--- src/rtl/bcd_display_driver.sv ---
// Binary-to-BCD converter (sequential double-dabble) feeding a three-digit
// time-multiplexed 7-segment display with leading-zero blanking.
module bcd_display_driver #(
    parameter int SCAN_DIV = 50000
) (
    input  logic        clk,
    input  logic        reset,
    input  logic [7:0]  din,
    output logic [11:0] bcd,
    output logic        busy,
    output logic        done,
    output logic [6:0]  seg,
    output logic [2:0]  an
);

    typedef enum logic [2:0] {
        IDLE  = 3'd0,
        ADJ   = 3'd1,
        SHIFT = 3'd2,
        DONE  = 3'd3
    } state_t;

    localparam logic [19:0] SCAN_LAST = 20'(SCAN_DIV - 1);

    state_t      state_reg;
    logic [19:0] work_reg;
    logic [3:0]  cnt_reg;
    logic [7:0]  cap_reg;
    logic [7:0]  last_reg;
    logic [11:0] bcd_reg;
    logic        done_reg;

    logic [19:0] scan_cnt_reg;
    logic [1:0]  digit_idx_reg;
    logic [2:0]  an_reg;
    logic [6:0]  seg_reg;

    logic [11:0] adj_digits;
    logic [6:0]  digit_seg [3];
    logic [2:0]  digit_blank;
    logic [2:0]  an_next;
    logic [6:0]  seg_next;

    function automatic logic [6:0] seg_decode(input logic [3:0] d);
        case (d)
            4'd0:    return 7'b0111111;
            4'd1:    return 7'b0000110;
            4'd2:    return 7'b1011011;
            4'd3:    return 7'b1001111;
            4'd4:    return 7'b1100110;
            4'd5:    return 7'b1101101;
            4'd6:    return 7'b1111101;
            4'd7:    return 7'b0000111;
            4'd8:    return 7'b1111111;
            4'd9:    return 7'b1101111;
            default: return 7'b0000000;
        endcase
    endfunction

    genvar gi;
    generate
        for (gi = 0; gi < 3; gi++) begin : g_digit
            // Add-3 correction so the following shift carries correctly into the next decade.
            assign adj_digits[gi*4 +: 4] = (work_reg[8 + gi*4 +: 4] >= 4'd5)
                                         ? work_reg[8 + gi*4 +: 4] + 4'd3
                                         : work_reg[8 + gi*4 +: 4];
            assign digit_seg[gi] = seg_decode(bcd_reg[gi*4 +: 4]);
        end
    endgenerate

    assign digit_blank[0] = 1'b0;
    assign digit_blank[1] = (bcd_reg[11:8] == 4'd0) && (bcd_reg[7:4] == 4'd0);
    assign digit_blank[2] = (bcd_reg[11:8] == 4'd0);

    always_ff @(posedge clk or negedge reset) begin
        if (!reset) begin
            state_reg <= IDLE;
            work_reg  <= '0;
            cnt_reg   <= '0;
            cap_reg   <= '0;
            last_reg  <= '0;
            bcd_reg   <= '0;
            done_reg  <= 1'b0;
        end else begin
            done_reg <= 1'b0;
            case (state_reg)
                IDLE: begin
                    if (din != last_reg) begin
                        work_reg  <= {12'b0, din};
                        cap_reg   <= din;
                        cnt_reg   <= '0;
                        state_reg <= ADJ;
                    end
                end
                ADJ: begin
                    work_reg[19:8] <= adj_digits;
                    state_reg      <= SHIFT;
                end
                SHIFT: begin
                    work_reg  <= work_reg << 1;
                    cnt_reg   <= cnt_reg + 4'd1;
                    state_reg <= (cnt_reg == 4'd7) ? DONE : ADJ;
                end
                DONE: begin
                    bcd_reg   <= work_reg[19:8];
                    last_reg  <= cap_reg;
                    done_reg  <= 1'b1;
                    state_reg <= IDLE;
                end
                default: state_reg <= IDLE;
            endcase
        end
    end

    always_comb begin
        an_next  = 3'b001;
        seg_next = digit_blank[0] ? 7'b0000000 : digit_seg[0];
        case (digit_idx_reg)
            2'd1: begin
                an_next  = 3'b010;
                seg_next = digit_blank[1] ? 7'b0000000 : digit_seg[1];
            end
            2'd2: begin
                an_next  = 3'b100;
                seg_next = digit_blank[2] ? 7'b0000000 : digit_seg[2];
            end
            default: ;
        endcase
    end

    always_ff @(posedge clk or negedge reset) begin
        if (!reset) begin
            scan_cnt_reg  <= '0;
            digit_idx_reg <= '0;
            an_reg        <= 3'b001;
            seg_reg       <= 7'b0111111;
        end else begin
            if (scan_cnt_reg == SCAN_LAST) begin
                scan_cnt_reg  <= '0;
                digit_idx_reg <= (digit_idx_reg == 2'd2) ? 2'd0 : digit_idx_reg + 2'd1;
            end else begin
                scan_cnt_reg <= scan_cnt_reg + 20'd1;
            end
            an_reg  <= an_next;
            seg_reg <= seg_next;
        end
    end

    assign bcd  = bcd_reg;
    assign busy = (state_reg != IDLE);
    assign done = done_reg;
    assign seg  = seg_reg;
    assign an   = an_reg;

endmodule

--- config.mk ---
export PLATFORM = ihp-sg13g2
export DESIGN_NAME = bcd_display_driver
export DESIGN_NICKNAME = d
export VERILOG_FILES = /design/src/rtl/bcd_display_driver.sv
export SDC_FILE = /design/constraint.sdc
export NUM_CORES = 1
export LEC_CHECK = 0
export BUFFER_PORTS_ARGS = -buffer_cell sg13g2_buf_2
export CAP_MARGIN = 20
export CORE_MARGIN = 20
export CORE_UTILIZATION = 55
export CTS_BUF_LIST = sg13g2_buf_4 sg13g2_buf_8
export DETAILED_ROUTE_END_ITERATION = 10
export PLACE_DENSITY = 0.79
export SKIP_CTS_REPAIR_TIMING = 1
export SLEW_MARGIN = 0
export SYNTH_ARGS = -nofsm -noshare
export SYNTH_HDL_FRONTEND = slang
export SYNTH_SLANG_ARGS = --single-unit
--- constraint.sdc ---
create_clock -name clk -period 1.2 [get_ports clk]
set_input_delay 0.3 -clock clk [delete_from_list [all_inputs] [get_ports clk]]
set_output_delay 0.3 -clock clk [all_outputs]
set_load 0.1 [all_outputs]
Word level (Yosys, flattened, before mapping)
Memory sizes are Yosys's and may differ from the RTL's.
Index checks and enable logic that the tools add are counted.
{"block": "classes", "n_lt_le_gt_ge": 3, "n_div": 0, "reduce_logical": 12, "bitwise_logic": 0, "muxes": 18, "shift": 0, "n_eq_ne": 12, "mul": 0, "n_addsub": 6}
{"cell": "$mux 20", "count": 2}
{"cell": "$pmux 12 s3", "count": 1}
{"cell": "$add 20x1->20 const B", "count": 1}
{"cell": "$eq 20x16->1 const B", "count": 1}
{"cell": "$mux 4", "count": 4}
{"cell": "$pmux 8 s2", "count": 1}
{"cell": "$mux 7", "count": 2}
{"cell": "$pmux 7 s2", "count": 1}
{"cell": "$add 4x2->4 const B", "count": 3}
{"cell": "$ge 4x3->1 const B", "count": 3}
{"cell": "$pmux 3 s3", "count": 1}
{"cell": "$reduce_and 3->1", "count": 3}
{"cell": "$logic_not 4->1", "count": 2}
{"cell": "$ne 2x2->1 const B", "count": 4}
{"cell": "$ne 8x8->1", "count": 1}
{"cell": "$pmux 4 s2", "count": 1}
{"cell": "$eq 3x2->1 const B", "count": 2}
{"cell": "$pmux 3 s2", "count": 1}
{"cell": "$reduce_bool 3->1", "count": 2}
{"cell": "$add 4x1->4 const B", "count": 1}
{"cell": "$eq 4x3->1 const B", "count": 1}
{"cell": "$mux 2", "count": 2}
{"cell": "$reduce_and 2->1", "count": 2}
{"cell": "$eq 3x1->1 const B", "count": 1}
{"cell": "8 further kinds", "count": 8}
{"block": "word_totals", "n_memories": 3, "mem_bits_rw": 0, "out_inout_bits": 24, "latchBits": 0, "mem_bits_ro": 336, "register_bits": 88}
{"name": "(name not given)", "depth": 16, "width": 7, "read_ports": 1, "rd_ports_with_merged_regs": 0, "write_ports": 0, "line_no": "45", "rtl": "case (d)"}
{"name": "(name not given)", "depth": 16, "width": 7, "read_ports": 1, "rd_ports_with_merged_regs": 0, "write_ports": 0, "line_no": "45"}
{"name": "(name not given)", "depth": 16, "width": 7, "read_ports": 1, "rd_ports_with_merged_regs": 0, "write_ports": 0, "line_no": "45"}

Logic depth before layout (Yosys ltp)
Gate-level depths: netlist of the first run.
{"block": "depth", "depth_word": 4, "mapped_depth": 7, "mapped_depth_nobuf": 5}

Worst setup path before layout of the first run
No wires, ideal clock.
{"block": "synth_path", "path_kind": "reg2reg", "from": "register bcd_reg[11] (netlist: bcd[11])", "to": "register seg_reg[3] (netlist: seg[3])", "path_buffers": 1, "synth_period_minus_slack_ps": 1421, "slack_ps": -221, "stages_incl_launch_ff": 7, "required_time_ps": 1066, "arrival_ps": 1287, "cell_sequence": "dfrbpq_1 buf_1 or3_1 nor3_1 a221oi_1 nor2b_1 a221oi_1"}
{"block": "synth_via", "elab_chain_len": 4}
{"item": "start, declared", "line_no": "30", "rtl": "logic [11:0] bcd_reg;"}
{"item": "start signal, assigned", "line_no": "105", "rtl": "bcd_reg <= work_reg[19:8];"}
{"item": "branches (longest 3 deep; another with $mem_v2 16x7)"}
{"item": "$pmux 7 s2 (*)", "line_no": "118", "rtl": "case (digit_idx_reg)"}
{"item": "end signal, assigned", "line_no": "145", "rtl": "seg_reg <= seg_next;"}
{"item": "end, declared", "line_no": "36", "rtl": "logic [6:0] seg_reg;"}
Mark *: on every way between the ends.
A chain may end at the register's enable or synchronous reset.

Final worst setup path of the first run
{"block": "layout_path", "from": "register state_reg[0]", "to": "output busy"}
{"block": "layout_via", "elab_chain_len": 1}
{"item": "start, declared", "line_no": "25", "rtl": "state_t state_reg;"}
{"item": "start signal, assigned", "line_no": "102", "rtl": "state_reg <= (cnt_reg == 4'd7) ? DONE : ADJ;"}
{"item": "$reduce_bool 3->1", "line_no": "150", "rtl": "assign busy = (state_reg != IDLE);"}
{"item": "end, declared", "line_no": "10", "rtl": "output logic busy,"}
No other way between the ends.

==> results of run 1 <==
## cells in the mapped netlist, drive strengths merged
cell type,count
o21ai,49
and3,1
buf,42
xnor2,23
nor2b,6
nor2,26
or3,3
a22oi,15
nand2b,16
a21o,12
or2,3
mux2,20
nor4,8
nand2,53
and2,7
and4,4
dfrbpq,87
a221oi,11
nand3b,3
nand4,8
inv,26
nand3,42
a21oi,20
xor2,6
nor3,19
## report_power, final
part           internal (mW)  total [mW]  switching, mW
Sequential              5.12        5.60          0.482
Clock                   1.04        1.81          0.767
Combinational           1.17        3.33           2.16
## worst max-delay path by stage
stage	endpoint	slack, ns	cells after the start
after floorplan	seg[3]	-0.03	6
after global placement	work_reg[13]	-0.1	8
after detailed placement	work_reg[17]	-0.12	8
after CTS	busy	-0.1	3
after global routing	busy	-0.03	3
final	busy	0.04	3
## placed cells by master, fill, tap and decap left out, types with 8 or more instances in the layout
| cell | instances |
|---|---|
| buf_8 | 25 |
| nor3_1 | 17 |
| nand2b_1 | 16 |
| buf_2 | 40 |
| a221oi_1 | 11 |
| o21ai_1 | 49 |
| dfrbpq_2 | 13 |
| a21oi_1 | 20 |
| buf_1 | 69 |
| inv_1 | 40 |
| nand3_1 | 42 |
| nand2_1 | 52 |
| xnor2_1 | 23 |
| nor2_1 | 24 |
| dfrbpq_1 | 74 |
| nand4_1 | 8 |
| a22oi_1 | 15 |
| a21o_1 | 12 |
| mux2_1 | 20 |
## routing by layer
| metal | GRT usage | part of all wire | routed length, um |
|---|---|---|---|
| Metal3 | 0.1119 | 0.40 | 5886 |
| Metal5 | 0 | 0 | 0 |
| Metal2 | 0.1998 | 0.56 | 8180 |
| Metal4 | 0 | 0.033 | 474 |
## through the flow
step	setup TNS, ns	cells	hold slack, ns
6_report	0	624	0.2235
5_1_grt	-0.1055	624	0.2007
4_1_cts	-0.2004	613	0.2102
3_5_place_dp	-1.999	581	0.2810
3_3_place_gp	-1.616	581	0.2748
2_1_floorplan	-0.02595	510	0.2600
## cell type report
type / instances / area (um^2)
fillers: 678 / 4638
clock buffers: 17 / 391.9
multi-input cells: 355 / 3661
inverters: 26 / 147.0
clock inverters: 15 / 81.65
repair buffers: 124 / 1194
flip-flops and latches: 87 / 4286
## critical path, delay by kind of cell (launching register included)
kind	cells	cell delay, ns
buf+inv	2	0.17
flops	1	0.22
simple gates	1	0.13
## cells by family (layout without fill, tap and decap cells)
kind of cell	Yosys count	count (layout)	share of synthesized area
and+or+nand+nor	199	199	0.2102
AOI/OAI and AO/OA	107	107	0.1315
DFF	87	87	0.5090
buffers and inverters	68	182	0.05569
xor gates and xnor gates	29	29	0.05027
muxes	20	20	0.04334
==> results.yml, run 1 <==
timing:
  tightest_slew_ns: 0.3402
  relSlewSlack: 0.8643
  fin_crit_ns: 1.158
  setup_viol: 0
  fanout_violations: 1
  rsz0062_at_grt: "true"
  finalClockSkew_ns: 0.006165
  finalWorstSetupSlack_ns: 0.04211
  period_share: 0.9649
  max_freq_mhz: 863.6
  slew_violations: 0
  hold_viol: 0
power_and_ir_drop:
  peakVddDrop_uv: 17980
  total_power_mw: 10.74
  power_density_mw_per_mm2: 1100
  power.leakage_nw: 352.9
synthesis:
  yosysWarnings: 1
  yosys-top-cells-area: "dfrbpq_1 (51%), o21ai_1 (5.3%), nand3_1 (4.6%), nand2_1 (4.5%), mux2_1 (4.3%)"
  synth_seq_area_share: 0.5090
  synth_cell_types: 30
  syn_area_mm2: 0.008373
  avgSynthCellArea_um2: 16.42
  ys_ff_latch: 87
  yosysTopAreaCellShare: 0.5090
  syn_nets: 520
  synth_cells: 510
  yosys.area.top_type: "dfrbpq_1"
setup_path:
  critPathLaunchType: "flip-flop"
  slowest_stage: "dfrbpq_2"
  cp-end-kind: "output pin"
  rr_worst_depth: 6
  rr_startpoint: "last_reg[7]"
  cp_max_fo: 8
  regToRegSetupSlack_ns: 0.08
  worstSetupPathType: "flip-flop to output pin"
  path_cells: "nor2_2, inv_4, buf_16"
  critical_path.max_stage_delay_ns: 0.22
  arrival_ns: 0.86
  startpoint: "state_reg[0]"
  timing.rr.end: "cnt_reg[1]"
  required_ns: 0.90
placement:
  dpl_cell_area_mm2: 0.009099
  pre_cts_slack_ns: -0.1218
  gp_congestion: 0.4711
  portBuffers: 33
  dpl.hpwl_mm: 10.95
cts:
  ctsLongestPathBuffers: 2
  numCtsBuffers: 17
  clk_latency_ns: 0.34
  root_buffer: "buf_4"
  path_clk_slew_ns: 0.04
  h-tree-depth: 4
  cts_tree: "built"
  cts_sinks: 87
floorplan:
  initial_utilization: 0.5815
  taps: 0
  fp.dieW_um: 163.4
  die_height_um: 163.4
  core_area_mm2: 0.01440
  die-area_mm2: 0.02669
  num_rows: 31
  io_pins: 34
routing:
  first_pass_iters: 4
  wl_per_cell_um: 23.30
  antenna_left: 0
  vias: 3954
  viasPerCell: 6.337
  drt_wl_total_mm: 14.54
  drt-initial-drc-count: 217
  drcViolationCount: 0
layout:
  syn2layout_area_growth_pct: 16.58
  layout-drive-gt1-share: 0.1490
  fin_util: 0.6779
  layout.nets: 621
  diodes: 0
  stdcell_area_mm2: 0.009761
hold_path:
  hold_depth: 4
  whs_endpoint: "cap_reg[6]"
  holdCritStartpoint: "din[6]"
  hold_class: "input pin to flip-flop"
job:
  drv_cap: 0
global_route:
  grt_pass1_wl_mm: 23.59
  grt_pass1_vias: 3930
  grt_max_degree: 17
  antenna_found_initial: 0
  grt_usage: 0.07535
  grt_remaining_overflow: 0
status:
  violations: "max-fanout violations"
  status: "complete, but fails checks"
(Power assumes the default switching activity.)
==> run 2, diff against run 1 <==
--- a/config.mk
+++ b/config.mk
@@ -5,10 +5,11 @@
 export SDC_FILE = /design/constraint.sdc
 export NUM_CORES = 1
 export LEC_CHECK = 0
+export ABC_AREA = 1
 export BUFFER_PORTS_ARGS = -buffer_cell sg13g2_buf_2
 export CAP_MARGIN = 20
 export CORE_MARGIN = 20
-export CORE_UTILIZATION = 55
+export CORE_UTILIZATION = 54
 export CTS_BUF_LIST = sg13g2_buf_4 sg13g2_buf_8
 export DETAILED_ROUTE_END_ITERATION = 10
 export PLACE_DENSITY = 0.79
==> run 2 against run 1 <==
Effect of this change:
- critical path type is now flip-flop to flip-flop
- final area shrank 7.5%
- fmax shrank 19%
- the flow finishes with violations (max-fanout violations, negative setup slack)
- critical path depth grew 7
- area after synthesis shrank 10%
- global-route usage shrank 0.40 points
- non-clock buffer count shrank 20
- utilization shrank 0.092 points
==> results.yml, run 2 <==
status:
  violations: "max-fanout violations, negative setup slack"
  status: "complete, but fails checks"
global_route:
  grt_remaining_overflow: 0
  grt_busiest_layer: "Metal2"
  grt_max_degree: 17
  gr-usage-metal4: 0
  metal2_usage: 0.1901
  grt_pass1_vias: 3461
  antenna_found_initial: 0
  grt_usage: 0.07137
  use_metal3: 0.1052
  grt_pass1_wl_mm: 20.55
synthesis:
  ys_ff_latch: 87
  syn_nets: 488
  yosysWarnings: 1
  yosysMostFrequentCell: "dfrbpq_1"
  yosysTopAreaCellShare: 0.5667
  yosys-top-cells-area: "dfrbpq_1 (57%), o21ai_1 (8.3%), nand2_1 (6.8%), inv_1 (5.7%), nor2_1 (3.8%)"
  synth_seq_area_share: 0.5667
  synth_cell_types: 24
  synthTopCellsByCount: "dfrbpq_1 (87), inv_1 (79), nand2_1 (70)"
  avgSynthCellArea_um2: 15.73
  synth_ff_type: "dfrbpq_1"
  yosys.area.top_type: "dfrbpq_1"
  syn_area_mm2: 0.007521
  synth_cells: 478
timing:
  max_freq_mhz: 698.8
  finalClockSkew_ns: 0.004480
  fanout_violations: 1
  setup_viol: 9
  setup_tns_ns: -1.070
  fin_crit_ns: 1.431
  hold_viol: 0
  rsz0062_at_grt: "true"
  relSlewSlack: 0.9033
  finalWorstSetupSlack_ns: -0.2311
  tightest_slew_ns: 0.2426
  slew_violations: 0
  period_share: 1.193
setup_path:
  critPathLaunchType: "flip-flop"
  path_cells: "nand2_2, nor3_2, nand4_1, nor3_2, nand4_1, buf_2, nor3_2, buf_2, buf_1, xnor2_1"
  arrival_ns: 1.65
  regToRegSetupSlack_ns: -0.23
  cp_top_family: "simple AND/OR/NAND/NOR gates"
  critical_path.max_stage_delay_ns: 0.19
  cp_max_fo: 4
  slowest_stage: "dfrbpq_2"
  critPathMostFrequentCell: "nor3_2"
  cp-end-kind: "flip-flop"
  worstSetupPathType: "flip-flop to flip-flop"
  required_ns: 1.41
  cp_num_buf_inv: 3
cts:
  ctsLongestPathBuffers: 2
  cts_tree: "built"
  root_buffer: "buf_4"
  path_clk_slew_ns: 0.04
  numCtsBuffers: 17
  h-tree-depth: 4
  clk_latency_ns: 0.34
  cts_sinks: 87
power_and_ir_drop:
  switching_share: 0.3277
  switchingPower_mw: 3.596
  combPwrFrac: 0.319
  power_density_mw_per_mm2: 1215
  power.leakage_nw: 328.4
  seqPwrFrac: 0.520
  peakVddDrop_uv: 25810
  p_int_mw: 7.376
  p_clk_frac: 0.161
  total_power_mw: 10.97
layout:
  fin_util: 0.6770
  mostFrequentLayoutCell: "inv_1"
  layout-drive-gt1-share: 0.1774
  syn2layout_area_growth_pct: 20.05
  layout.nets: 602
  diodes: 0
  final_cell_mix: "inv_1 (91), dfrbpq_1 (78), o21ai_1 (69)"
  stdcell_area_mm2: 0.009028
routing:
  vias: 3543
  wl_metal3_mm: 5.190
  drcViolationCount: 0
  drt-initial-drc-count: 166
  wl_per_cell_um: 20.95
  wl_metal4_um: 478
  wl_metal2_mm: 6.961
  antenna_left: 0
  viasPerCell: 5.876
  first_pass_iters: 4
  drt_wl_total_mm: 12.63
floorplan:
  num_rows: 30
  die_height_um: 158.0
  io_pins: 34
  initial_utilization: 0.5639
  fp.dieW_um: 158.0
  core_area_mm2: 0.01334
  die-area_mm2: 0.02497
  taps: 0
placement:
  dpl.hpwl_mm: 9.488
  dpl_cell_area_mm2: 0.008357
  gp_congestion: 0.4846
  portBuffers: 33
hold_path:
  hold_class: "input pin to flip-flop"
job:
  drv_cap: 0
run 2: cells by family after synthesis:
kind of cell    share of synthesized area
simple gates                       0.1841
compound gates                     0.1447
buf+inv                           0.06587
flops                              0.5667
xor+xnor                          0.03860
run 2: worst paths after layout:
path                            depth (start not counted)             start                to
min in group asynchronous                               1             reset        cap_reg[6]
worst min-delay path                                    4            din[7]        cap_reg[7]
max in group asynchronous                               3             reset       last_reg[0]
worst max register to register                         10   scan_cnt_reg[0]  scan_cnt_reg[17]
worst max-delay path                                   10   scan_cnt_reg[0]  scan_cnt_reg[17]
worst min register to register                          1  digit_idx_reg[1]             an[1]
run 2: tightest hold or removal path, stage by stage:
cell and delay [ns]:
buf_2 0.06, buf_1 0.07, nand2_1 0.04, o21ai_1 0.04
run 2: power groups by stage:
stage | Sequential [mW] | Clock, mW | Combinational, mW
after floorplan | 6.29 | 0 | 1.88
after global placement | 5.70 | 0 | 3.18
after detailed placement | 5.73 | 0 | 3.30
after CTS | 5.69 | 1.81 | 3.31
after global routing | 5.78 | 1.91 | 3.81
final | 5.71 | 1.77 | 3.50
run 2: final cells by class:
type | count | area (um^2)
Timing Repair Buffer | 104 | 987.0
Sequential cell | 87 | 4278
Inverter | 79 | 431.8
Multi-Input combinational cell | 303 | 2869
Fill cell | 624 | 4307
Clock inverter | 13 | 70.76
Clock buffer | 17 | 391.9
run 2: metal layers:
layer	share of wire	vias up
Metal1	-	1879
Metal4	0.038	0
Metal5	0	-
Metal3	0.41	104
Metal2	0.55	1560
run 2: metrics by stage:
stage / setup slack, ns / cells / hold slack (ns)
3_5_place_dp: -0.2158 / 565 / 0.2663
2_1_floorplan: -0.3446 / 478 / 0.2445
3_3_place_gp: -0.1556 / 565 / 0.2619
5_1_grt: -0.3360 / 603 / 0.1793
6_report: -0.2311 / 603 / 0.2096
4_1_cts: -0.2108 / 595 / 0.1922
==> run 3, diff against run 2 <==
--- a/config.mk
+++ b/config.mk
@@ -6,6 +6,7 @@
 export NUM_CORES = 1
 export LEC_CHECK = 0
 export ABC_AREA = 1
+export ABC_CLOCK_PERIOD_IN_PS = 1200
 export BUFFER_PORTS_ARGS = -buffer_cell sg13g2_buf_2
 export CAP_MARGIN = 20
 export CORE_MARGIN = 20
==> constraint.sdc (replaced) <==
create_clock -name clk -period 1.2 [get_ports clk]
set_input_delay 0.3 -clock clk [delete_from_list [all_inputs] [get_ports clk]]
set_output_delay 0.3 -clock clk [all_outputs]
set_load 0.02 [all_outputs]
==> run 3 against run 2 <==
Effect of this change:
- the flow still finishes with violations (max-fanout violations, negative setup slack)
- fmax increased by 2.0%
- setup slack improved by 0.028 ns
- cell count increased by 0.83%
- highest routed layer is now Metal5
==> results.yml, run 3 (synthesis results as in run 2) <==
setup_path:
  cp_num_buf_inv: 3
  path_cells: "inv_2, nor3_2, nand4_1, nor3_2, nand4_1, buf_1, nor3_2, buf_2, xnor2_1"
  cp_max_fo: 4
  critPathLaunchType: "flip-flop"
  cp_top_family: "simple AND/OR/NAND/NOR gates"
  worstSetupPathType: "flip-flop to flip-flop"
  required_ns: 1.41
  arrival_ns: 1.61
  critPathMostFrequentCell: "nor3_2"
  critical_path.max_stage_delay_ns: 0.19
  cp-end-kind: "flip-flop"
  slowest_stage: "dfrbpq_1"
floorplan:
  die-area_mm2: 0.02497
  fp.dieW_um: 158.0
  core_area_mm2: 0.01334
  taps: 0
  initial_utilization: 0.5639
  num_rows: 30
  io_pins: 34
  die_height_um: 158.0
layout:
  layout.nets: 611
  diodes: 0
  layout-drive-gt1-share: 0.1760
  fin_util: 0.6803
  syn2layout_area_growth_pct: 20.63
  final_cell_mix: "inv_1 (84), dfrbpq_1 (84), o21ai_1 (69)"
global_route:
  grt_pass1_vias: 3493
  grt_usage: 0.07145
  grt_remaining_overflow: 0
  grt_pass1_wl_mm: 20.30
  grt_max_degree: 17
  antenna_found_initial: 0
timing:
  fanout_violations: 1
  relSlewSlack: 0.8964
  finalClockSkew_ns: 0.003763
  finalWorstSetupSlack_ns: -0.2028
  setup_viol: 10
  fin_crit_ns: 1.403
  setup_tns_ns: -1.132
  slew_violations: 0
  period_share: 1.169
  max_freq_mhz: 712.9
  tightest_slew_ns: 0.2599
  hold_viol: 0
  rsz0062_at_grt: "true"
cts:
  cts_sinks: 87
  numCtsBuffers: 17
  ctsLongestPathBuffers: 2
  clk_latency_ns: 0.34
  root_buffer: "buf_4"
  h-tree-depth: 4
  path_clk_slew_ns: 0.04
  cts_tree: "built"
power_and_ir_drop:
  peakVddDrop_uv: 12280
  total_power_mw: 10.07
  power_density_mw_per_mm2: 1110
  power.leakage_nw: 325.7
status:
  violations: "max-fanout violations, negative setup slack"
  status: "complete, but fails checks"
routing:
  viasPerCell: 6.064
  drt-initial-drc-count: 212
  drt_wl_total_mm: 13.06
  vias: 3687
  wl_per_cell_um: 21.48
  first_pass_iters: 4
  drcViolationCount: 0
  antenna_left: 0
placement:
  portBuffers: 33
  dpl.hpwl_mm: 9.616
  gp_congestion: 0.5050
job:
  drv_cap: 0
hold_path:
  hold_class: "input pin to flip-flop"
-- run 3: cell type report --
| type | count | area [um^2] |
|---|---|---|
| Multi-Input combinational cell | 303 | 2885 |
| Sequential cell | 87 | 4267 |
| Fill cell | 631 | 4264 |
| Clock inverter | 9 | 48.99 |
| Inverter | 79 | 437.3 |
| Clock buffer | 17 | 391.9 |
| Timing Repair Buffer | 113 | 1041 |
-- run 3: per-stage QoR --
stage / std cells / setup WS, ns / hold WS, ns / instance area (um^2)
2_1_floorplan: 478 / -0.3446 / 0.2445 / 7532
3_3_place_gp: 562 / -0.2099 / 0.2612 / 8290
3_5_place_dp: 563 / -0.2446 / 0.2764 / 8297
4_1_cts: 589 / -0.1782 / 0.1499 / 8738
5_1_grt: 608 / -0.2953 / 0.1272 / 9072
6_report: 608 / -0.2028 / 0.1539 / 9072
-- run 3: layer usage --
metal   GRT usage  share of wire  wire, um  vias up
Metal1          -              -         -     1890
Metal2     0.1816           0.52      6741     1644
Metal3     0.1110           0.42      5506      151
Metal4   0.001490          0.062       805        2
Metal5          0        0.00038         5        -
-- run 3: worst reg2reg max path: cells and delay by family, from the launching register on --
kind / cells / stage delay [ns]
flops: 1 / 0.19
buf+inv: 3 / 0.29
xor+xnor: 1 / 0.09
simple gates: 5 / 0.71
-- run 3: path summary, 6_finish.rpt --
path                             startpoint          endpoint  slack, ns  cells past startpoint
max                         scan_cnt_reg[2]  scan_cnt_reg[17]      -0.20                      9
min                                  din[0]        cap_reg[0]       0.15                      3
max reg2reg                 scan_cnt_reg[2]  scan_cnt_reg[17]      -0.20                      9
min reg2reg                digit_idx_reg[1]             an[1]       0.29                      1
max in group asynchronous             reset        cap_reg[7]       0.55                      4
min in group asynchronous             reset       work_reg[0]       0.19                      1
-- run 3: power breakdown --
part           internal (mW)  switching [mW]  total (mW)
Combinational           1.02            1.60        2.62
Sequential              5.25           0.416        5.67
Clock                   1.03           0.752        1.78
Total                   7.30            2.77        10.1
